This run uses the IHP SG13G2 PDK with a modified .lib file. The gates' delay, capacitance and power values were changed, so the results differ from those of the original IHP SG13G2. The other PDK files (.lef, .gds, wire RC) are unchanged.

File: src/rtl/dense_layer_sched_pkg.sv
// Shared types and width helpers for the time-multiplexed dense layer sequencer.
package dense_pkg;
  typedef enum logic [2:0] {IDLE, RUN, DRAIN, EMIT, DONE} sched_state_t;

  // Index/address width that never collapses to zero bits.
  function automatic int clog2_min1(input int x);
    return (x <= 2) ? 1 : $clog2(x);
  endfunction
endpackage

File: src/rtl/dense_layer_sched_if.sv
// Memory read ports and result stream of the dense layer sequencer.
interface dense_layer_sched_if #(
  parameter int WIDTH = 16,
  parameter int WA    = 4,
  parameter int XA    = 3,
  parameter int BW    = 1,
  parameter int MW    = 2
);
  logic                      w_rd_en;
  logic [WA-1:0]             w_addr;
  logic signed [WIDTH-1:0]   w_data;
  logic                      x_rd_en;
  logic [XA-1:0]             x_addr;
  logic signed [WIDTH-1:0]   x_data;
  logic                      res_valid;
  logic                      res_ready;
  logic signed [2*WIDTH-1:0] res_data;
  logic [BW-1:0]             res_b;
  logic [MW-1:0]             res_m;

  modport master (
    output w_rd_en, w_addr, x_rd_en, x_addr, res_valid, res_data, res_b, res_m,
    input  w_data, x_data, res_ready
  );
  modport slave (
    input  w_rd_en, w_addr, x_rd_en, x_addr, res_valid, res_data, res_b, res_m,
    output w_data, x_data, res_ready
  );
endinterface

File: src/rtl/dense_layer_sched_mac_unit.sv
// Single shared signed MAC: full-width product, wrapping 2*WIDTH accumulator.
module mac_unit
  import dense_pkg::*;
#(
  parameter int WIDTH = 16
) (
  input  logic                      clk,
  input  logic                      rst,
  input  logic                      en,
  input  logic                      clr_first,
  input  logic signed [WIDTH-1:0]   a,
  input  logic signed [WIDTH-1:0]   b,
  output logic signed [2*WIDTH-1:0] acc
);
  logic signed [2*WIDTH-1:0] w_prod;

  assign w_prod = a * b;

  // First product of a neuron restarts the sum instead of adding to the stale one.
  always_ff @(posedge clk) begin
    if (rst)     acc <= '0;
    else if (en) acc <= (clr_first ? '0 : acc) + w_prod;
  end
endmodule

File: src/rtl/dense_layer_sched.sv
// Sequences a B x M x N dense layer through one MAC, reading weights/inputs
// from 1-cycle-latency memories and streaming results in row-major order.
module dense_layer_sched
  import dense_pkg::*;
#(
  parameter int B     = 2,
  parameter int M     = 3,
  parameter int N     = 4,
  parameter int WIDTH = 16,
  parameter int WA    = clog2_min1(M*N),
  parameter int XA    = clog2_min1(B*N)
) (
  input  logic clk,
  input  logic rst,
  input  logic start,
  output logic busy,
  output logic done,
  dense_layer_sched_if.master bus
);
  localparam int BW = clog2_min1(B);
  localparam int MW = clog2_min1(M);
  localparam int NW = clog2_min1(N);

  sched_state_t r_state, w_next;
  logic [BW-1:0] r_b;
  logic [MW-1:0] r_m;
  logic [NW-1:0] r_n;
  logic r_acc_en, r_acc_first;
  logic w_rd, w_accept, w_last_n, w_last_m, w_last_bm;
  logic signed [2*WIDTH-1:0] w_acc;

  assign w_last_n  = (r_n == NW'(N-1));
  assign w_last_m  = (r_m == MW'(M-1));
  assign w_last_bm = (r_b == BW'(B-1)) && w_last_m;
  assign w_accept  = (r_state == EMIT) && bus.res_ready;

  always_ff @(posedge clk) begin
    if (rst) r_state <= IDLE;
    else     r_state <= w_next;
  end

  always_comb begin
    w_next        = r_state;
    busy          = 1'b0;
    done          = 1'b0;
    w_rd          = 1'b0;
    bus.res_valid = 1'b0;
    case (r_state)
      IDLE:  if (start) w_next = RUN;
      RUN: begin
        busy = 1'b1;
        w_rd = 1'b1;
        if (w_last_n) w_next = DRAIN;
      end
      DRAIN: begin
        busy   = 1'b1;
        w_next = EMIT;
      end
      EMIT: begin
        busy          = 1'b1;
        bus.res_valid = 1'b1;
        if (bus.res_ready) w_next = w_last_bm ? DONE : RUN;
      end
      DONE: begin
        done   = 1'b1;
        w_next = IDLE;
      end
      default: w_next = IDLE;
    endcase
  end

  // Read strobe is delayed one cycle to line up with the returning memory data.
  always_ff @(posedge clk) begin
    if (rst) begin
      r_b         <= '0;
      r_m         <= '0;
      r_n         <= '0;
      r_acc_en    <= 1'b0;
      r_acc_first <= 1'b0;
    end else begin
      r_acc_en    <= w_rd;
      r_acc_first <= w_rd && (r_n == '0);
      if (r_state == IDLE && start) begin
        r_b <= '0;
        r_m <= '0;
        r_n <= '0;
      end else if (w_rd) begin
        r_n <= w_last_n ? '0 : r_n + 1'b1;
      end else if (w_accept) begin
        if (w_last_m) begin
          r_m <= '0;
          r_b <= w_last_bm ? '0 : r_b + 1'b1;
        end else begin
          r_m <= r_m + 1'b1;
        end
      end
    end
  end

  assign bus.w_rd_en  = w_rd;
  assign bus.x_rd_en  = w_rd;
  assign bus.w_addr   = WA'(int'(r_m) * N + int'(r_n));
  assign bus.x_addr   = XA'(int'(r_b) * N + int'(r_n));
  // Accumulator is idle in EMIT, so it doubles as the held result register.
  assign bus.res_data = w_acc;
  assign bus.res_b    = r_b;
  assign bus.res_m    = r_m;

  mac_unit #(.WIDTH(WIDTH)) u_mac (
    .clk       (clk),
    .rst       (rst),
    .en        (r_acc_en),
    .clr_first (r_acc_first),
    .a         (bus.w_data),
    .b         (bus.x_data),
    .acc       (w_acc)
  );
endmodule

File: src/flat_wrapper.sv
// flat-port wrapper written by rule: the top's interface ports become plain ports
module dense_layer_sched_flat import dense_pkg::*;
#(
  parameter int B     = 2,
  parameter int M     = 3,
  parameter int N     = 4,
  parameter int WIDTH = 16,
  parameter int WA    = clog2_min1(M*N),
  parameter int XA    = clog2_min1(B*N)
)
  (clk, rst, start, busy, done, bus_w_rd_en, bus_w_addr, bus_x_rd_en, bus_x_addr, bus_res_valid, bus_res_data, bus_res_b, bus_res_m, bus_w_data, bus_x_data, bus_res_ready);
  dense_layer_sched_if #(.WIDTH(WIDTH), .WA(WA), .XA(XA), .BW(1), .MW(2)) bus_i ();
  input  logic clk;
  input  logic rst;
  input  logic start;
  output logic busy;
  output logic done;
  output wire logic [$bits(bus_i.w_rd_en)-1:0] bus_w_rd_en;
  output wire logic [$bits(bus_i.w_addr)-1:0] bus_w_addr;
  output wire logic [$bits(bus_i.x_rd_en)-1:0] bus_x_rd_en;
  output wire logic [$bits(bus_i.x_addr)-1:0] bus_x_addr;
  output wire logic [$bits(bus_i.res_valid)-1:0] bus_res_valid;
  output wire logic [$bits(bus_i.res_data)-1:0] bus_res_data;
  output wire logic [$bits(bus_i.res_b)-1:0] bus_res_b;
  output wire logic [$bits(bus_i.res_m)-1:0] bus_res_m;
  input wire logic [$bits(bus_i.w_data)-1:0] bus_w_data;
  input wire logic [$bits(bus_i.x_data)-1:0] bus_x_data;
  input wire logic [$bits(bus_i.res_ready)-1:0] bus_res_ready;
  assign bus_w_rd_en = bus_i.w_rd_en;
  assign bus_w_addr = bus_i.w_addr;
  assign bus_x_rd_en = bus_i.x_rd_en;
  assign bus_x_addr = bus_i.x_addr;
  assign bus_res_valid = bus_i.res_valid;
  assign bus_res_data = bus_i.res_data;
  assign bus_res_b = bus_i.res_b;
  assign bus_res_m = bus_i.res_m;
  assign bus_i.w_data = bus_w_data;
  assign bus_i.x_data = bus_x_data;
  assign bus_i.res_ready = bus_res_ready;
  dense_layer_sched #(.B(B), .M(M), .N(N), .WIDTH(WIDTH), .WA(WA), .XA(XA)) u_core (.clk(clk), .rst(rst), .start(start), .busy(busy), .done(done), .bus(bus_i));
endmodule
File: config.mk
export PLATFORM = ihp-sg13g2
export DESIGN_NAME = dense_layer_sched_flat
export DESIGN_NICKNAME = d
export VERILOG_FILES = /design/src/rtl/dense_layer_sched_pkg.sv /design/src/rtl/dense_layer_sched_if.sv /design/src/rtl/dense_layer_sched_mac_unit.sv /design/src/rtl/dense_layer_sched.sv /design/src/flat_wrapper.sv
export SDC_FILE = /design/constraint.sdc
export NUM_CORES = 1
export LEC_CHECK = 0
export ABC_AREA = 1
export BUFFER_PORTS_ARGS = -buffer_cell sg13g2_buf_1
export CAP_MARGIN = 20
export CORE_MARGIN = 20
export CORE_UTILIZATION = 55
export CTS_BUF_LIST = sg13g2_buf_8 sg13g2_buf_16
export DETAILED_ROUTE_END_ITERATION = 8
export GPL_TIMING_DRIVEN = 0
export LIB_FILES = /design/modified/sg13g2_stdcell_typ_1p20V_25C.lib
export PLACE_DENSITY = 0.71
export SLEW_MARGIN = 10
export SYNTH_ARGS = -nofsm -noshare
export SYNTH_HDL_FRONTEND = slang
export SYNTH_SLANG_ARGS = --single-unit
File: constraint.sdc
create_clock -name clk -period 6.11 [get_ports clk]
set_input_delay 1.222 -clock clk [delete_from_list [all_inputs] [get_ports clk]]
set_output_delay 1.222 -clock clk [all_outputs]
set_load 0.005 [all_outputs]
File: ihp-sg13g2_excerpts/config.mk
# From ihp-sg13g2/config.mk (excerpt)
# The design's config.mk overrides what is set with ?=.
export DONT_USE_CELLS += \
sg13g2_lgcp_1 \
sg13g2_sighold \
sg13g2_slgcp_1 \
sg13g2_dfrbp_2
export MIN_ROUTING_LAYER    ?= Metal2
export MAX_ROUTING_LAYER    ?= Metal5
File: ihp-sg13g2_excerpts/tech.lef
# From ihp-sg13g2/lef/sg13g2_tech.lef (excerpt)
LAYER Metal1
  TYPE ROUTING ;
  DIRECTION HORIZONTAL ;
  PITCH 0.42 ;
  WIDTH 0.16 ;
END Metal1
LAYER Metal2
  TYPE ROUTING ;
  DIRECTION VERTICAL ;
  PITCH 0.48 ;
  WIDTH 0.20 ;
END Metal2
LAYER Metal3
  TYPE ROUTING ;
  DIRECTION HORIZONTAL ;
  PITCH 0.42 ;
  WIDTH 0.20 ;
END Metal3
LAYER Metal4
  TYPE ROUTING ;
  DIRECTION VERTICAL ;
  PITCH 0.48 ;
  WIDTH 0.20 ;
END Metal4
LAYER Metal5
  TYPE ROUTING ;
  DIRECTION HORIZONTAL ;
  PITCH 0.42 ;
  WIDTH 0.20 ;
END Metal5
# From ihp-sg13g2/lef/sg13g2_stdcell.lef (excerpt)
SITE CoreSite
  CLASS CORE ;
  SIZE 0.48 BY 3.78 ;
END CoreSite
File: ihp-sg13g2_excerpts/setRC.tcl
# From ihp-sg13g2/setRC.tcl (excerpt)
# kohm/um and pF/um, for estimates until the routed wires are extracted.
set_layer_rc -layer Metal2 -resistance 2.53519E-03 -capacitance 1.69121E-04
set_layer_rc -layer Metal3 -resistance 1.54329E-03 -capacitance 1.82832E-04
set_layer_rc -layer Metal4 -resistance 6.31424E-04 -capacitance 1.66454E-04
set_layer_rc -layer Metal5 -resistance 6.84051E-04 -capacitance 8.57431E-05
set_wire_rc -signal -resistance 2.07259E-03 -capacitance 1.73072E-04
set_wire_rc -clock -resistance 2.48603E-03 -capacitance 1.44812E-04
File: ihp-sg13g2_excerpts/modified/cells.lib
/* modified .lib: these are not the original PDK's values */
/* An excerpt, not the whole library; the values are the modified ones that the flow read. Cells:
   for some kinds of gate, the type with the most instances after synthesis of the first run. Some
   cells of the worst setup path after synthesis of the first run are included. Some of that path's
   arcs have their delay table, with only the index points near the path's slews and loads. Where
   several tables fit an arc's edges, the slowest sets its delay; tables that set no delay on this
   path are left out. Further tables are examples, with their first few index points only.
   Everything else is left out. */
/* /design/modified/sg13g2_stdcell_typ_1p20V_25C.lib (modified) */
library (sg13g2_stdcell_typ_1p20V_25C) {
  delay_model : table_lookup;
  capacitive_load_unit (1,pf);
  leakage_power_unit : "1pW";
  time_unit : "1ns";
  voltage_unit : "1V";
  input_threshold_pct_fall : 50;
  input_threshold_pct_rise : 50;
  nom_voltage : 1.2;
  output_threshold_pct_fall : 50;
  output_threshold_pct_rise : 50;
  slew_lower_threshold_pct_fall : 20;
  slew_lower_threshold_pct_rise : 20;
  slew_upper_threshold_pct_fall : 80;
  slew_upper_threshold_pct_rise : 80;
  power_lut_template (POWER_7x7ds1) {
    variable_1 : input_transition_time;
    variable_2 : total_output_net_capacitance;
  }
  lu_table_template (TIMING_DELAY_7x7ds1) {
    variable_1 : input_net_transition;
    variable_2 : total_output_net_capacitance;
  }
  cell (sg13g2_a21oi_1) {
    area : 9.072;
    cell_leakage_power : 65.2519;
    pin (Y) {
      direction : "output";
      function : "!((A1*A2)+B1)";
      max_capacitance : 0.3;
      internal_power () {
        related_pin : "B1";
        rise_power (POWER_7x7ds1) {
          index_1 ("0.0186, 0.0966");
          index_2 ("0.001, 0.0234");
          values ( \
            "0.00211659, 0.00253889", \
            "0.00206049, 0.00230401" \
          );
        }
      }
    }
    pin (A1) {
      direction : "input";
      capacitance : 0.00331531;
    }
    pin (A2) {
      direction : "input";
      capacitance : 0.00335444;
    }
    pin (B1) {
      direction : "input";
      capacitance : 0.00316612;
    }
  }
  cell (sg13g2_a21oi_2) {
    area : 14.5152;
    pin (Y) {
      direction : "output";
      function : "!((A1*A2)+B1)";
      max_capacitance : 0.6;
      timing () {
        related_pin : "A1";
        timing_sense : negative_unate;
        timing_type : combinational;
        cell_rise (TIMING_DELAY_7x7ds1) {
          index_1 ("0.0186, 0.0966, 0.174");
          index_2 ("0.001, 0.0468");
          values ( \
            "0.023906, 0.0999712", \
            "0.0376868, 0.1181", \
            "0.0449342, 0.133292" \
          );
        }
      }
    }
    pin (A1) {
      direction : "input";
      capacitance : 0.00639434;
    }
    pin (A2) {
      direction : "input";
      capacitance : 0.00668831;
    }
    pin (B1) {
      direction : "input";
      capacitance : 0.00620412;
    }
  }
  cell (sg13g2_and2_1) {
    area : 9.072;
    cell_leakage_power : 74.3094;
    pin (X) {
      direction : "output";
      function : "(A*B)";
      max_capacitance : 0.3;
      timing () {
        related_pin : "A";
        timing_sense : positive_unate;
        timing_type : combinational;
        cell_rise (TIMING_DELAY_7x7ds1) {
          index_1 ("0.0186, 0.0966, 0.174");
          index_2 ("0.001, 0.0234");
          values ( \
            "0.0563529, 0.11482", \
            "0.0837141, 0.143008", \
            "0.101669, 0.161666" \
          );
        }
      }
    }
    pin (A) {
      direction : "input";
      capacitance : 0.00213575;
    }
    pin (B) {
      direction : "input";
      capacitance : 0.00213034;
    }
  }
  cell (sg13g2_buf_1) {
    area : 7.2576;
    cell_leakage_power : 108.111;
    pin (X) {
      direction : "output";
      function : "A";
      max_capacitance : 0.3;
    }
    pin (A) {
      direction : "input";
      capacitance : 0.00237656;
    }
  }
  cell (sg13g2_buf_8) {
    area : 23.5872;
    pin (X) {
      direction : "output";
      function : "A";
      max_capacitance : 2.4;
      timing () {
        related_pin : "A";
        timing_sense : positive_unate;
        timing_type : combinational;
        cell_fall (TIMING_DELAY_7x7ds1) {
          index_1 ("0.0186, 0.0966");
          index_2 ("0.001, 0.1872, 0.312");
          values ( \
            "0.0529543, 0.108011, 0.138014", \
            "0.0841663, 0.140239, 0.170292" \
          );
        }
      }
    }
    pin (A) {
      direction : "input";
      capacitance : 0.00899407;
    }
  }
  cell (sg13g2_dfrbpq_1) {
    area : 48.9888;
    cell_leakage_power : 444.149;
    pin (Q) {
      direction : "output";
      function : "IQ";
      max_capacitance : 0.3;
      timing () {
        related_pin : "CLK";
        timing_sense : non_unate;
        timing_type : rising_edge;
        cell_rise (TIMING_DELAY_7x7ds1) {
          index_1 ("0.0186, 0.0966");
          index_2 ("0.001, 0.0234");
          values ( \
            "0.0844085, 0.11964", \
            "0.104697, 0.140239" \
          );
        }
      }
    }
    pin (CLK) {
      direction : "input";
      capacitance : 0.00227114;
    }
    pin (D) {
      direction : "input";
      capacitance : 0.00116409;
    }
    pin (RESET_B) {
      direction : "input";
      capacitance : 0.00417106;
    }
    ff (IQ,IQN) {
      clear : "RESET_B'";
      clocked_on : "CLK";
      next_state : "D";
    }
  }
  cell (sg13g2_inv_1) {
    area : 5.4432;
    cell_leakage_power : 58.593;
    pin (Y) {
      direction : "output";
      function : "!(A)";
      max_capacitance : 0.3;
      timing () {
        related_pin : "A";
        timing_sense : negative_unate;
        timing_type : combinational;
        cell_rise (TIMING_DELAY_7x7ds1) {
          index_1 ("0.0186, 0.0966");
          index_2 ("0.001, 0.0234, 0.039");
          values ( \
            "0.0143953, 0.0594278, 0.0896959", \
            "0.0278834, 0.0891653, 0.120639" \
          );
        }
      }
    }
    pin (A) {
      direction : "input";
      capacitance : 0.00272408;
    }
  }
  cell (sg13g2_nand2_1) {
    area : 7.2576;
    cell_leakage_power : 47.9349;
    pin (Y) {
      direction : "output";
      function : "!(A*B)";
      max_capacitance : 0.3;
    }
    pin (A) {
      direction : "input";
      capacitance : 0.00279935;
    }
    pin (B) {
      direction : "input";
      capacitance : 0.00288878;
    }
  }
  cell (sg13g2_nand2_2) {
    area : 10.8864;
    pin (Y) {
      direction : "output";
      function : "!(A*B)";
      max_capacitance : 0.6;
      timing () {
        related_pin : "A";
        timing_sense : negative_unate;
        timing_type : combinational;
        cell_fall (TIMING_DELAY_7x7ds1) {
          index_1 ("0.0186, 0.0966, 0.174");
          index_2 ("0.001, 0.0468, 0.078");
          values ( \
            "0.0233176, 0.107929, 0.163787", \
            "0.0408779, 0.142703, 0.19924", \
            "0.0507859, 0.172908, 0.232914" \
          );
        }
      }
    }
    pin (A) {
      direction : "input";
      capacitance : 0.00542387;
    }
    pin (B) {
      direction : "input";
      capacitance : 0.00554174;
    }
  }
  cell (sg13g2_nor2_1) {
    area : 7.2576;
    cell_leakage_power : 46.4372;
    pin (Y) {
      direction : "output";
      function : "!(A+B)";
      max_capacitance : 0.3;
    }
    pin (A) {
      direction : "input";
      capacitance : 0.00346638;
    }
    pin (B) {
      direction : "input";
      capacitance : 0.00332773;
    }
  }
  cell (sg13g2_nor2_2) {
    area : 10.8864;
    pin (Y) {
      direction : "output";
      function : "!(A+B)";
      max_capacitance : 0.3;
      timing () {
        related_pin : "A";
        timing_sense : negative_unate;
        timing_type : combinational;
        cell_rise (TIMING_DELAY_7x7ds1) {
          index_1 ("0.0186, 0.0966");
          index_2 ("0.001, 0.0234");
          values ( \
            "0.0275762, 0.0743421", \
            "0.0439097, 0.0958286" \
          );
        }
      }
    }
    pin (A) {
      direction : "input";
      capacitance : 0.00661578;
    }
    pin (B) {
      direction : "input";
      capacitance : 0.00638892;
    }
  }
  cell (sg13g2_o21ai_1) {
    area : 9.072;
    cell_leakage_power : 103.845;
    pin (Y) {
      direction : "output";
      function : "!((A1+A2)*B1)";
      max_capacitance : 0.3;
      timing () {
        related_pin : "A2";
        timing_sense : negative_unate;
        timing_type : combinational;
        cell_fall (TIMING_DELAY_7x7ds1) {
          index_1 ("0.0186, 0.0966");
          index_2 ("0.001, 0.0234, 0.039");
          values ( \
            "0.0212341, 0.0721834, 0.106844", \
            "0.0337854, 0.0911201, 0.126229" \
          );
        }
      }
      internal_power () {
        related_pin : "B1";
        rise_power (POWER_7x7ds1) {
          index_1 ("0.0186, 0.0966, 0.174");
          index_2 ("0.001, 0.0234, 0.039");
          values ( \
            "0.00229577, 0.00299195, 0.00298162", \
            "0.00208786, 0.002672, 0.00272482", \
            "0.00228886, 0.0024759, 0.00266074" \
          );
        }
      }
    }
    pin (A1) {
      direction : "input";
      capacitance : 0.00333783;
    }
    pin (A2) {
      direction : "input";
      capacitance : 0.00330719;
    }
    pin (B1) {
      direction : "input";
      capacitance : 0.00317753;
    }
  }
  cell (sg13g2_or2_1) {
    area : 9.072;
    cell_leakage_power : 58.5964;
    pin (X) {
      direction : "output";
      function : "(A+B)";
      max_capacitance : 0.3;
      timing () {
        related_pin : "A";
        timing_sense : positive_unate;
        timing_type : combinational;
        cell_rise (TIMING_DELAY_7x7ds1) {
          index_1 ("0.0186, 0.0966, 0.174");
          index_2 ("0.001, 0.0234");
          values ( \
            "0.0293107, 0.0636173", \
            "0.0486358, 0.0832146", \
            "0.0610984, 0.0961293" \
          );
        }
      }
    }
    pin (A) {
      direction : "input";
      capacitance : 0.00232062;
    }
    pin (B) {
      direction : "input";
      capacitance : 0.00215929;
    }
  }
  cell (sg13g2_tiehi) {
    area : 7.2576;
    cell_leakage_power : 41.2269;
    pin (L_HI) {
      direction : "output";
      function : "1";
    }
  }
  cell (sg13g2_xnor2_1) {
    area : 14.5152;
    cell_leakage_power : 155.814;
    pin (Y) {
      direction : "output";
      function : "!(A^B)";
      max_capacitance : 0.3;
      timing () {
        related_pin : "B";
        timing_sense : non_unate;
        timing_type : combinational;
        cell_rise (TIMING_DELAY_7x7ds1) {
          index_1 ("0.0186, 0.0966");
          index_2 ("0.001, 0.0234");
          values ( \
            "0.0301696, 0.115334", \
            "0.048281, 0.138383" \
          );
        }
      }
      internal_power () {
        related_pin : "B";
        rise_power (POWER_7x7ds1) {
          index_1 ("0.0186, 0.0966");
          index_2 ("0.001, 0.0234, 0.039");
          values ( \
            "0.00692055, 0.00689179, 0.00673478", \
            "0.0066272, 0.00676435, 0.00673102" \
          );
        }
      }
    }
    pin (A) {
      direction : "input";
      capacitance : 0.00635262;
    }
    pin (B) {
      direction : "input";
      capacitance : 0.00574979;
    }
  }
  cell (sg13g2_xor2_1) {
    area : 14.5152;
    pin (X) {
      direction : "output";
      function : "(A^B)";
      max_capacitance : 0.3;
      timing () {
        related_pin : "B";
        timing_sense : positive_unate;
        timing_type : combinational;
        when : "!A";
        cell_rise (TIMING_DELAY_7x7ds1) {
          index_1 ("0.0186, 0.0966");
          index_2 ("0.001, 0.0234");
          values ( \
            "0.0479096, 0.130142", \
            "0.0679526, 0.151575" \
          );
        }
      }
    }
    pin (A) {
      direction : "input";
      capacitance : 0.00649216;
    }
    pin (B) {
      direction : "input";
      capacitance : 0.00580324;
    }
  }
}
(results with the modified .lib)
* Word-level counts from Yosys, hierarchy flattened
Cells that the tools add are included.
** Storage, ports and cells
- Register bits :: 42
- Input bits :: 36
- Output and inout port bits :: 47
- Logic and storage cells :: 48
** Operators by class
- $add $sub $neg :: 6
- Multipliers :: 1
- Equality and inequality tests :: 9
- Multiplexer cells :: 13
- Bitwise gates (word level) :: 1
- Reduce and logical (&&, ||, !) cells :: 11
** Operators with widths (number)
- $add 32x32->32 :: 1
- $mul 16x16->32 :: 1
- $mux 32 :: 1
- $mux 3 :: 4
- $pmux 3 s4 :: 1
- $eq 3x2->1 const B :: 2
- $reduce_and 3->1 :: 2
- $mux 1 :: 5
- $add 2x1->2 const B :: 2
- $add 4x2->4 :: 1
- $eq 2x2->1 const B :: 2
- $logic_and 1x1->1 :: 4
- $mux 2 :: 2
- $ne 2x2->1 const B :: 2
- $add 3x2->3 :: 1
- $eq 3x1->1 const B :: 1
- $eq 3x3->1 const B :: 1
- $logic_not 3->1 :: 1
- $reduce_or 3->1 :: 1
- $logic_not 2->1 :: 1
- $ne 2x1->1 const B :: 1
- $reduce_and 2->1 :: 1
- $reduce_or 2->1 :: 1
- $add 1x1->1 const B :: 1
- $not 1->1 :: 1

* Longest topological paths before layout
Gate-level depths: netlist of the first run.
- Depth in word-level cells :: 5
- Mapped depth :: 39
- Gate-level depth less buffers :: 38

* By module
Synthesis of the first run repeated with hierarchy kept, for this count alone.
** Second synthesis, totals
- Cell total of the unflattened synthesis :: 2509
- Area total of the unflattened synthesis :: 26424.1 µm²
** Modules (own cells, without submodules)
- mac_unit :: times used 1, cells each 2439, area an instance 25444.3 µm²
- dense_layer_sched :: times used 1, cells each 70, area an instance 979.8 µm²

* Worst setup path before layout of the first run
OpenSTA, ideal clock, no wires.
- Path type :: input -> register
- Start point :: input bus_w_data[2]
- End point :: register u_core.u_mac.acc[31]
- Library setup time :: 0.062 ns
- Arrival time :: 3.101 ns
- Data required time :: 6.048 ns
- Setup slack :: 2.947 ns
- Stages on the path :: 31
- Cells stage by stage :: buf_8 -> buf_16 -> nor2_2 -> xnor2_1 -> xor2_1 -> xnor2_1 -> xor2_1 -> xor2_1 -> xor2_1 -> xor2_1 -> xor2_1 -> xnor2_1 -> xor2_1 -> xor2_1 -> nor2b_2 -> a21oi_1 -> nand2_2 -> inv_4 -> nor2_2 -> nand2_2 -> a21oi_2 -> o21ai_1 -> a21oi_2 -> a21oi_2 -> o21ai_1 -> a21oi_2 -> o21ai_1 -> a21oi_2 -> o21ai_1 -> a21oi_1 -> a21oi_2
** Between the ends
- Word-level cells in the longest chain between the ends :: 2
** Ends and longest elaborated chain
- from (decl) :: RTL line flat_wrapper.sv:26 : input wire logic [$bits(bus_i.w_data)-1:0] bus_w_data;
- $mul 16x16->32 :: RTL line dense_layer_sched_mac_unit.sv:17 : assign w_prod = a * b;
- $add 32x32->32 :: RTL line dense_layer_sched_mac_unit.sv:22 : else if (en) acc <= (clr_first ? '0 : acc) + w_prod;
- to (signal assigned) :: RTL line dense_layer_sched_mac_unit.sv:22
- to (decl) :: RTL line dense_layer_sched_mac_unit.sv:13 : output logic signed [2*WIDTH-1:0] acc
No other way between the ends.
A chain may end at the register's enable or synchronous reset.

* Final worst setup path of the first run
- Start point :: input bus_w_data[1]
- End point :: register u_core.u_mac.acc[31]
Same word-level chain as after synthesis.

* Use of the excerpt's cells after synthesis of the first run
** Instances and area
- xnor2_1 :: number 368, total area 5341.6 µm²
- nor2_1 :: number 318, total area 2307.9 µm²
- inv_1 :: number 303, total area 1649.3 µm²
- nand2_1 :: number 280, total area 2032.1 µm²
- o21ai_1 :: number 269, total area 2440.4 µm²
- a21oi_1 :: number 264, total area 2395.0 µm²
- xor2_1 :: number 238, total area 3454.6 µm²
- nand2_2 :: number 47, total area 511.7 µm²
- dfrbpq_1 :: number 42, total area 2057.5 µm²
- a21oi_2 :: number 37, total area 537.1 µm²
- nor2_2 :: number 36, total area 391.9 µm²
- buf_1 :: number 27, total area 196.0 µm²
- buf_8 :: number 25, total area 589.7 µm²
- and2_1 :: number 10, total area 90.7 µm²
- or2_1 :: number 5, total area 45.4 µm²
- tiehi :: number 1, total area 7.3 µm²
- other types (18) :: number 302, total area 3368.5 µm²
- all cells :: number 2572, total area 27416.6 µm²

* Worst setup path after synthesis of the first run, arc by arc
OpenSTA, ideal clock, no wires.
** Start of the path
- Path type :: input -> register
- Input arrival :: 1.2220 ns
** Arcs
- buf_8 :: timing arc A -> X, edges fall -> fall, input slew 0.0000 ns, fanout 4, load capacitance 0.0310 pF, arc delay 0.0544 ns, arrival at the output 1.2764 ns
- buf_16 :: timing arc A -> X, edges fall -> fall, input slew 0.0223 ns, fanout 10, load capacitance 0.0500 pF, arc delay 0.0618 ns, arrival at the output 1.3382 ns
- nor2_2 :: timing arc A -> Y, edges fall -> rise, input slew 0.0213 ns, fanout 2, load capacitance 0.0084 pF, arc delay 0.0436 ns, arrival at the output 1.3818 ns
- xnor2_1 :: timing arc B -> Y, edges rise -> rise, input slew 0.0370 ns, fanout 2, load capacitance 0.0092 pF, arc delay 0.0660 ns, arrival at the output 1.4478 ns
- xor2_1 :: timing arc B -> X, edges rise -> rise, input slew 0.0687 ns, fanout 2, load capacitance 0.0086 pF, arc delay 0.0888 ns, arrival at the output 1.5365 ns
- xnor2_1 :: timing arc B -> Y, edges rise -> rise, input slew 0.0645 ns, fanout 2, load capacitance 0.0087 pF, arc delay 0.0712 ns, arrival at the output 1.6078 ns
- xor2_1 :: timing arc B -> X, edges rise -> rise, input slew 0.0685 ns, fanout 2, load capacitance 0.0093 pF, arc delay 0.0917 ns, arrival at the output 1.6995 ns
- xor2_1 :: timing arc A -> X, edges rise -> rise, input slew 0.0687 ns, fanout 2, load capacitance 0.0087 pF, arc delay 0.0906 ns, arrival at the output 1.7901 ns
- xor2_1 :: timing arc B -> X, edges rise -> rise, input slew 0.0654 ns, fanout 2, load capacitance 0.0096 pF, arc delay 0.0917 ns, arrival at the output 1.8818 ns
- xor2_1 :: timing arc A -> X, edges rise -> rise, input slew 0.0698 ns, fanout 2, load capacitance 0.0087 pF, arc delay 0.0910 ns, arrival at the output 1.9727 ns
- xor2_1 :: timing arc B -> X, edges rise -> rise, input slew 0.0655 ns, fanout 2, load capacitance 0.0084 pF, arc delay 0.0874 ns, arrival at the output 2.0601 ns
- xnor2_1 :: timing arc B -> Y, edges rise -> rise, input slew 0.0638 ns, fanout 2, load capacitance 0.0092 pF, arc delay 0.0728 ns, arrival at the output 2.1329 ns
- (+7 left out)
- nand2_2 :: timing arc A -> Y, edges rise -> fall, input slew 0.0659 ns, fanout 1, load capacitance 0.0060 pF, arc delay 0.0444 ns, arrival at the output 2.5756 ns
- a21oi_2 :: timing arc B1 -> Y, edges fall -> rise, input slew 0.0329 ns, fanout 2, load capacitance 0.0058 pF, arc delay 0.0334 ns, arrival at the output 2.6089 ns
- o21ai_1 :: timing arc A2 -> Y, edges rise -> fall, input slew 0.0293 ns, fanout 2, load capacitance 0.0098 pF, arc delay 0.0432 ns, arrival at the output 2.6522 ns
- a21oi_2 :: timing arc A1 -> Y, edges fall -> rise, input slew 0.0419 ns, fanout 2, load capacitance 0.0121 pF, arc delay 0.0468 ns, arrival at the output 2.6990 ns
- a21oi_2 :: timing arc A1 -> Y, edges rise -> fall, input slew 0.0434 ns, fanout 2, load capacitance 0.0088 pF, arc delay 0.0349 ns, arrival at the output 2.7339 ns
- o21ai_1 :: timing arc A2 -> Y, edges fall -> rise, input slew 0.0276 ns, fanout 2, load capacitance 0.0121 pF, arc delay 0.0759 ns, arrival at the output 2.8098 ns
- a21oi_2 :: timing arc A1 -> Y, edges rise -> fall, input slew 0.0834 ns, fanout 3, load capacitance 0.0115 pF, arc delay 0.0471 ns, arrival at the output 2.8569 ns
- o21ai_1 :: timing arc A2 -> Y, edges fall -> rise, input slew 0.0350 ns, fanout 3, load capacitance 0.0126 pF, arc delay 0.0794 ns, arrival at the output 2.9364 ns
- a21oi_2 :: timing arc A1 -> Y, edges rise -> fall, input slew 0.0862 ns, fanout 2, load capacitance 0.0088 pF, arc delay 0.0442 ns, arrival at the output 2.9805 ns
- o21ai_1 :: timing arc A2 -> Y, edges fall -> rise, input slew 0.0314 ns, fanout 2, load capacitance 0.0055 pF, arc delay 0.0514 ns, arrival at the output 3.0319 ns
- a21oi_1 :: timing arc A1 -> Y, edges rise -> fall, input slew 0.0496 ns, fanout 1, load capacitance 0.0064 pF, arc delay 0.0422 ns, arrival at the output 3.0742 ns
- a21oi_2 :: timing arc A1 -> Y, edges fall -> rise, input slew 0.0348 ns, fanout 1, load capacitance 0.0012 pF, arc delay 0.0270 ns, arrival at the output 3.1012 ns
** At the end point
- Arrival time :: 3.1012 ns
- Data required time :: 6.0477 ns
- Setup slack :: 2.9465 ns

(results with the modified .lib)
==> out/results.txt, run 1 <==
clock sink count -> 42
commonest non-fill, non-tap cell in the layout -> xnor2_1
Initial Util -> 0.561
Avg Inst Size Synth -> 10.7 sq um
filler cell count -> 2944
post-synthesis register bit count -> 42
area added between synthesis and finish -> 5.63%
TritonCTS clock tree -> built
DRC violations left -> 0
max-fanout violation count -> 0
Tap Cells -> 0
Least-Margin Pin Slew -> 0.295 ns
synthesis warning total -> 1
vias in the first global route -> 14900
die area -> 69300 sq um
register area -> 2060 sq um
RSZ-0062 raised after global routing -> false
ANT cells -> 0
DRT iter0 DRCs -> 757
Metal3 routed WL -> 23300 um
first-pass GRT wire length -> 94800 um
Crit path required time -> 6.22 ns
hold path depth -> 2
per-cell routed wire length -> 21.9 um
DRT Pass-1 Iters -> 4
crit-path max cell delay -> 0.21 ns
clock skew after layout -> 0.00234 ns
# nets final -> 2774
Via density -> 5.71
fin crit period -> 3.96 ns
post-CTS sizing -> 0
Die Ht -> 263 um
Tot GR Track Use -> 0.113
Hold Violations, Final -> 0
routability cong. -> 0.512
post-CTS setup buffer count -> 0
post-route ant nets -> 0
Fmax -> 253 MHz
worst rel slew slack -> 0.882
max-slew violations -> 0
Syn Inst Count -> 2572
Finish-stage setup viols -> 0
largest net degree at the start of global routing -> 9
number of hold buffers added after CTS -> 0
Hold Path Class -> reg2reg
CTS Buf Count -> 9
CP Capture Type -> flop
setup TNS -> 0 ns
status -> finished, final reports clean
crit path DAT -> 4.07 ns
initial antenna violation count -> 0
num ports -> 83
most frequent cells in the layout -> 368 x xnor2_1, 318 x nor2_1, 309 x inv_1
Final Instance Count excl. Fillers -> 2742
worst-path fanout max -> 8
share of cells above drive strength 1 -> 0.0897
worst-skew pair later-pin latency -> 0.17 ns
DR WL Metal4 -> 2930 um
clock-pin slew on the worst setup and hold paths -> 0.02 ns
Max-Cap Viols -> 0
fraction of the cycle the final worst path needs -> 0.648
mapped cell area -> 27400 sq um
critical path's slowest cell -> buf_1
Metal2 WL -> 33800 um
Synth Flop Type -> dfrbpq_1
critical path class -> in2reg
Die X -> 263 um
Seq/Total Area, Yosys -> 0.0750
H-tree depth -> 3
DPL Wire Length -> 53500 um
Yosys cell types -> 34
GRT Residual Overflow -> 0
root buf cell -> buf_8
placed cells -> 2727
area of the multi-input gates -> 21700 sq um
Detailed Route WL -> 60000 um
Max Buffers Root-to-Sink -> 2
Core Region -> 48800 sq um
I/O Buffers -> 57
Core Rows -> 58
DR vias -> 15700
startpoint types -> input pin
reg2reg path depth -> 33
## per-stage QoR
step           instance area (sq um)  hold WS [ns]  setup WS [ns]   util
6_report                       29000         0.170           2.15  0.593
5_1_grt                        29000         0.181           1.89  0.593
4_1_cts                        29000         0.170           2.14  0.593
3_5_place_dp                   28500         0.165           1.97  0.585
3_3_place_gp                   28100         0.161           2.48  0.576
2_1_floorplan                  27700         0.154           2.95      -
## worst max-delay path: cells and delay by family
family,cells,cell delay (ns)
XOR/XNOR,9,0.82
AO/OA/AOI/OAI,13,0.78
buffers and inverters,6,0.74
AND/OR/NAND/NOR,6,0.51
## state kept, by name (all words and copies together) (netlist names)
signal and cells:
u_core.r_acc_en 1, u_core.r_n 2, u_core.bus.res_m 2, u_core.bus.res_b 1, u_core.r_state 3, u_core.u_mac.acc 32
u_core.r_acc_first 1
## synth_stat cells (33+ instances only)
master / n / area, sq um
a21oi_1: 264 / 2400
a21oi_2: 37 / 537
dfrbpq_1: 42 / 2060
inv_1: 303 / 1650
inv_2: 33 / 240
nand2_1: 280 / 2030
nand2_2: 47 / 512
nor2_1: 318 / 2310
nor2_2: 36 / 392
nor2b_1: 134 / 1220
o21ai_1: 269 / 2440
xnor2_1: 368 / 5340
xor2_1: 238 / 3450
## path summary, 6_finish.rpt
check | to | startpoint | slack [ns]
min | u_core.bus.res_b$_SDFFE_PP0P_ | u_core.bus.res_b$_SDFFE_PP0P_ | 0.17
max reg2reg | u_core.u_mac.acc[31]$_SDFFE_PP0P_ | u_core.r_acc_first$_SDFF_PP0_ | 3.53
min reg2reg | u_core.bus.res_b$_SDFFE_PP0P_ | u_core.bus.res_b$_SDFFE_PP0P_ | 0.17
max | u_core.u_mac.acc[31]$_SDFFE_PP0P_ | bus_w_data[1] | 2.15
## cell families after synthesis
family                    share of synthesized area
xor gates and xnor gates                      0.321
other                                      0.000265
and+or+nand+nor                               0.262
DFF                                          0.0750
buffers and inverters                         0.133
AOI/OAI and AO/OA                             0.209
## layer usage
metal / GRT usage / vias up / part of all wire
Metal3: 0.161 / 473 / 0.39
Metal2: 0.304 / 6868 / 0.56
Metal5: 0 / - / 0.00080
Metal1: - / 8315 / -
Metal4: 0.00257 / 4 / 0.049
## area by class of cell
| class | count | area share |
|---|---|---|
| Buffer | 87 | 0.0558 |
| Clock buffer | 9 | 0.0133 |
| Clock inverter | 6 | 0.00113 |
| Inverter | 349 | 0.0704 |
| Multi-Input combinational cell | 2093 | 0.749 |
| Sequential cell | 42 | 0.0710 |
| Tie cell | 42 | 0.0105 |
| Timing Repair Buffer | 114 | 0.0286 |
Power of run 1 is not shown: default switching activity piles up to over one toggle a cycle in this logic, so the estimate is an artifact.
==> run 2: changes to the inputs <==
--- a/config.mk
+++ b/config.mk
@@ -14,7 +14,7 @@
 export DETAILED_ROUTE_END_ITERATION = 8
 export GPL_TIMING_DRIVEN = 0
 export LIB_FILES = /design/modified/sg13g2_stdcell_typ_1p20V_25C.lib
-export PLACE_DENSITY = 0.71
+export PLACE_DENSITY = 0.74
 export SLEW_MARGIN = 10
 export SYNTH_ARGS = -nofsm -noshare
 export SYNTH_HDL_FRONTEND = slang
==> constraint.sdc (replaced) <==
create_clock -name clk -period 3.56 [get_ports clk]
set_input_delay 0.712 -clock clk [delete_from_list [all_inputs] [get_ports clk]]
set_output_delay 0.712 -clock clk [all_outputs]
set_load 0.005 [all_outputs]
(results with the modified .lib)
==> out/results.txt, run 2 (synthesis gave the netlist of run 1 again) <==
Post-DP Area -> 28500 sq um
reg2reg path depth -> 33
critical path class -> in2reg
clock skew after layout -> 0.00380 ns
largest net degree at the start of global routing -> 9
RSZ-0062 raised after global routing -> false
Max-Cap Viols -> 0
first-pass GRT wire length -> 94300 um
Fmax -> 302 MHz
Metal2 GRT Util -> 0.306
GRT Residual Overflow -> 0
top flop regs -> u_core.u_mac.acc x32, u_core.r_state x3
crit path DAT -> 3.39 ns
clock-pin slew on the worst setup and hold paths -> 0.02 ns
Initial Util -> 0.561
die area -> 69300 sq um
GRT Metal4 Usage -> 0.00163
grt peak-use layer -> Metal2
I/O Buffers -> 57
H-tree depth -> 3
Top reg by flops -> u_core.u_mac.acc
R2R setup slack -> 0.99 ns
DR WL Metal4 -> 2670 um
max-fanout violation count -> 0
Metal2 WL -> 33700 um
Core Rows -> 58
filler cell count -> 2923
DRC violations left -> 0
routability cong. -> 0.511
initial antenna violation count -> 0
Tot GR Track Use -> 0.112
area added between synthesis and finish -> 5.01%
per-cell routed wire length -> 21.6 um
register area -> 2060 sq um
critical path's slowest cell -> buf_2
DPL Wire Length -> 52900 um
routing usage on Metal3 -> 0.157
status -> finished, final reports clean
most frequent cells in the layout -> 368 x xnor2_1, 318 x nor2_1, 309 x inv_1
DRT Pass-1 Iters -> 5
Crit path required time -> 3.64 ns
TritonCTS clock tree -> built
r2r startpoint -> u_core.r_acc_first$_SDFF_PP0_
Die X -> 263 um
Metal3 routed WL -> 22800 um
Max Buffers Root-to-Sink -> 2
startpoint types -> input pin
root buf cell -> buf_8
ANT cells -> 0
CTS Buf Count -> 9
area of the multi-input gates -> 21700 sq um
CP Capture Type -> flop
num ports -> 83
Tap Cells -> 0
Worst Setup EP -> u_core.u_mac.acc[31]$_SDFFE_PP0P_
worst-path fanout max -> 8
post-CTS setup buffer count -> 0
fraction of the cycle the final worst path needs -> 0.930
setup TNS -> 0 ns
# nets final -> 2774
max FFs per register -> 32
Hold Path Class -> reg2reg
post-route ant nets -> 0
Finish-stage setup viols -> 0
Hold Violations, Final -> 0
commonest non-fill, non-tap cell in the layout -> xnor2_1
DR vias -> 15700
vias in the first global route -> 14900
max-slew violations -> 0
crit-path max cell delay -> 0.14 ns
DRT iter0 DRCs -> 870
Via density -> 5.73
reg2reg end -> u_core.u_mac.acc[31]$_SDFFE_PP0P_
fin crit period -> 3.31 ns
Least-Margin Pin Slew -> 0.277 ns
Die Ht -> 263 um
worst-skew pair later-pin latency -> 0.14 ns
clock sink count -> 42
Detailed Route WL -> 59300 um
cell area after layout -> 28800 sq um
Core Region -> 48800 sq um
share of cells above drive strength 1 -> 0.0904
worst rel slew slack -> 0.889
crit path launch -> bus_w_data[1]
run 2: cell count changes in the layout (fill, tap and decap cells not counted):
cell and change:
buf_1 -2, buf_16 -8, buf_2 +2, buf_8 +8
run 2: layout make-up:
| class | count | share of cell area |
|---|---|---|
| timing repair buffer | 114 | 0.0289 |
| clock buffer | 9 | 0.00737 |
| inverter | 349 | 0.0708 |
| sequential | 42 | 0.0715 |
| clock inverter | 6 | 0.00113 |
| multi-input combinational | 2093 | 0.754 |
| buffer | 87 | 0.0561 |
| tie | 42 | 0.0106 |
run 2: repair_timing:
item                                    CTS  global route
hold buffers                              0             0
resized for setup                         0             2
endpoints found under the setup margin    0             4
run 2: layer usage:
layer   up-vias  part of all wire
Metal4        4             0.045
Metal3      474              0.39
Metal1     8323                 -
Metal2     6916              0.57
Metal5        -           0.00079
run 2: through the flow:
stage | hold slack, ns | std cells | utilization | setup WS, ns
after global placement | 0.157 | 2670 | 0.576 | 0.441
after floorplan | 0.154 | 2613 | - | 0.907
after CTS | 0.163 | 2742 | 0.590 | 0.0626
after detailed placement | 0.159 | 2727 | 0.585 | -0.0800
final | 0.160 | 2742 | 0.590 | 0.248
after global routing | 0.173 | 2742 | 0.590 | 0.0000937
run 2: worst min path at each step:
stage / startpoint / endpoint / slack [ns] / depth (start not counted)
2_1_floorplan: u_core.bus.res_m[1]$_SDFFE_PP0P_ / u_core.bus.res_m[1]$_SDFFE_PP0P_ / 0.15 / 2
3_3_place_gp: u_core.bus.res_b$_SDFFE_PP0P_ / u_core.bus.res_b$_SDFFE_PP0P_ / 0.16 / 2
3_5_place_dp: u_core.bus.res_b$_SDFFE_PP0P_ / u_core.bus.res_b$_SDFFE_PP0P_ / 0.16 / 2
4_1_cts: u_core.bus.res_b$_SDFFE_PP0P_ / u_core.bus.res_b$_SDFFE_PP0P_ / 0.16 / 2
5_1_grt: u_core.bus.res_b$_SDFFE_PP0P_ / u_core.bus.res_b$_SDFFE_PP0P_ / 0.17 / 2
6_report: u_core.bus.res_b$_SDFFE_PP0P_ / u_core.bus.res_b$_SDFFE_PP0P_ / 0.16 / 2
run 2: worst max-delay path: cells and delay by family:
kind | cells | cell delay, ns
AND/OR/NAND/NOR | 10 | 0.71
buffers and inverters | 6 | 0.59
XOR/XNOR | 5 | 0.49
AO/OA/AOI/OAI | 15 | 0.89
Power of run 2 is left out for the same reason.
==> run 3: changes to the inputs <==
--- a/config.mk
+++ b/config.mk
@@ -15,6 +15,7 @@
 export GPL_TIMING_DRIVEN = 0
 export LIB_FILES = /design/modified/sg13g2_stdcell_typ_1p20V_25C.lib
 export PLACE_DENSITY = 0.74
+export REMOVE_ABC_BUFFERS = 1
 export SLEW_MARGIN = 10
 export SYNTH_ARGS = -nofsm -noshare
 export SYNTH_HDL_FRONTEND = slang
(results with the modified .lib)
==> out/results.txt, run 3 (synthesis gave the netlist of run 1 again) <==
share of cells above drive strength 1 -> 0.0703
RSZ-0062 raised after global routing -> false
TritonCTS clock tree -> built
area added between synthesis and finish -> 0.735%
Core Region -> 48800 sq um
worst-path fanout max -> 8
Die Ht -> 263 um
critical path's slowest cell -> buf_2
Least-Margin Pin Slew -> 0.297 ns
per-cell routed wire length -> 21.6 um
Tap Cells -> 0
CP Capture Type -> flop
startpoint types -> input pin
worst-skew pair later-pin latency -> 0.15 ns
first-pass GRT wire length -> 93400 um
clock skew after layout -> 0.00596 ns
DRT Pass-1 Iters -> 7
Core Rows -> 58
Hold Path Class -> reg2reg
Finish-stage setup viols -> 0
register area -> 2060 sq um
critical path class -> in2reg
Fmax -> 302 MHz
commonest non-fill, non-tap cell in the layout -> xnor2_1
crit path DAT -> 3.40 ns
Top reg by flops -> u_core.u_mac.acc
Crit path required time -> 3.65 ns
CTS Buf Count -> 9
DRT iter0 DRCs -> 856
most frequent cells in the layout -> 368 x xnor2_1, 317 x nor2_1, 309 x inv_1
GRT Residual Overflow -> 0
vias in the first global route -> 14800
H-tree depth -> 3
post-layout util -> 0.566
Max Buffers Root-to-Sink -> 2
Max-Cap Viols -> 0
clock sink count -> 42
post-route ant nets -> 0
max-slew violations -> 0
routability cong. -> 0.504
Tot GR Track Use -> 0.111
largest net degree at the start of global routing -> 9
fraction of the cycle the final worst path needs -> 0.930
initial antenna violation count -> 0
DRC violations left -> 0
# nets final -> 2747
Hold Violations, Final -> 0
Initial Util -> 0.561
post-CTS setup buffer count -> 0
max FFs per register -> 32
area of the multi-input gates -> 21700 sq um
ANT cells -> 0
Die X -> 263 um
num ports -> 83
root buf cell -> buf_8
crit-path max cell delay -> 0.18 ns
max-fanout violation count -> 0
Via density -> 5.86
die area -> 69300 sq um
filler cell count -> 3001
worst rel slew slack -> 0.882
I/O Buffers -> 82
DR vias -> 15900
fin crit period -> 3.31 ns
status -> finished, final reports clean
DPL Wire Length -> 51500 um
clock-pin slew on the worst setup and hold paths -> 0.03 ns
Detailed Route WL -> 58600 um
top flop regs -> u_core.u_mac.acc x32, u_core.r_state x3
[run 3: changes by cell type in the layout (fill, tap and decap cells not counted)]
cell / delta
buf_1: +31
buf_16: -12
buf_2: -7
buf_4: -14
buf_8: -25
nor2_1: -1
nor2_2: +1
[run 3: layout make-up]
cell class                      count  share of cell area
Multi-Input combinational cell   2093               0.786
Clock inverter                      6             0.00118
Inverter                          349              0.0738
Clock buffer                        9             0.00769
Sequential cell                    42              0.0745
Timing Repair Buffer              174              0.0460
Tie cell                           42              0.0110
[run 3: worst max-delay path, delay by kind of cell]
| kind | cells | cell delay [ns] |
|---|---|---|
| buffers and inverters | 6 | 0.64 |
| and+or+nand+nor | 5 | 0.44 |
| AOI/OAI and AO/OA | 24 | 1.58 |
[run 3: metal layers]
| layer | up-vias | track usage | share of wire | routed length (um) |
|---|---|---|---|---|
| Metal1 | 8275 | - | - | - |
| Metal2 | 7001 | 0.304 | 0.54 | 31900 |
| Metal3 | 624 | 0.153 | 0.38 | 22100 |
| Metal4 | 10 | 0.00464 | 0.077 | 4540 |
| Metal5 | - | 0 | 0.00046 | 27 |
[run 3: path summary, 6_finish.rpt]
check                                      from                                 to  slack (ns)  depth (start not counted)
setup reg to reg  u_core.r_acc_first$_SDFF_PP0_  u_core.u_mac.acc[31]$_SDFFE_PP0P_        0.61                         37
setup / recovery                  bus_w_data[3]  u_core.u_mac.acc[31]$_SDFFE_PP0P_        0.25                         35
hold reg to reg   u_core.bus.res_b$_SDFFE_PP0P_      u_core.bus.res_b$_SDFFE_PP0P_        0.16                          2
hold / removal    u_core.bus.res_b$_SDFFE_PP0P_      u_core.bus.res_b$_SDFFE_PP0P_        0.16                          2
[run 3: timing repair]
| action | CTS | global route |
|---|---|---|
| setup endpoints to repair | 0 | 4 |
| gates resized for setup | 0 | 5 |
| hold buffers | 0 | 0 |
| endpoints found under the hold margin | 0 | 0 |
[run 3: through the flow]
step           TNS [ns]  cells  hold slack, ns  area (sq um)  setup slack, ns
5_1_grt               0   2715           0.172         27600           0.0149
2_1_floorplan         0   2526           0.159         26100            0.546
3_5_place_dp          0   2700           0.160         27400           0.0240
4_1_cts               0   2715           0.164         27600            0.176
6_report              0   2715           0.164         27600            0.249
3_3_place_gp      -1.50   2608           0.157         26700           -0.292
Power of run 3 is left out for the same reason.
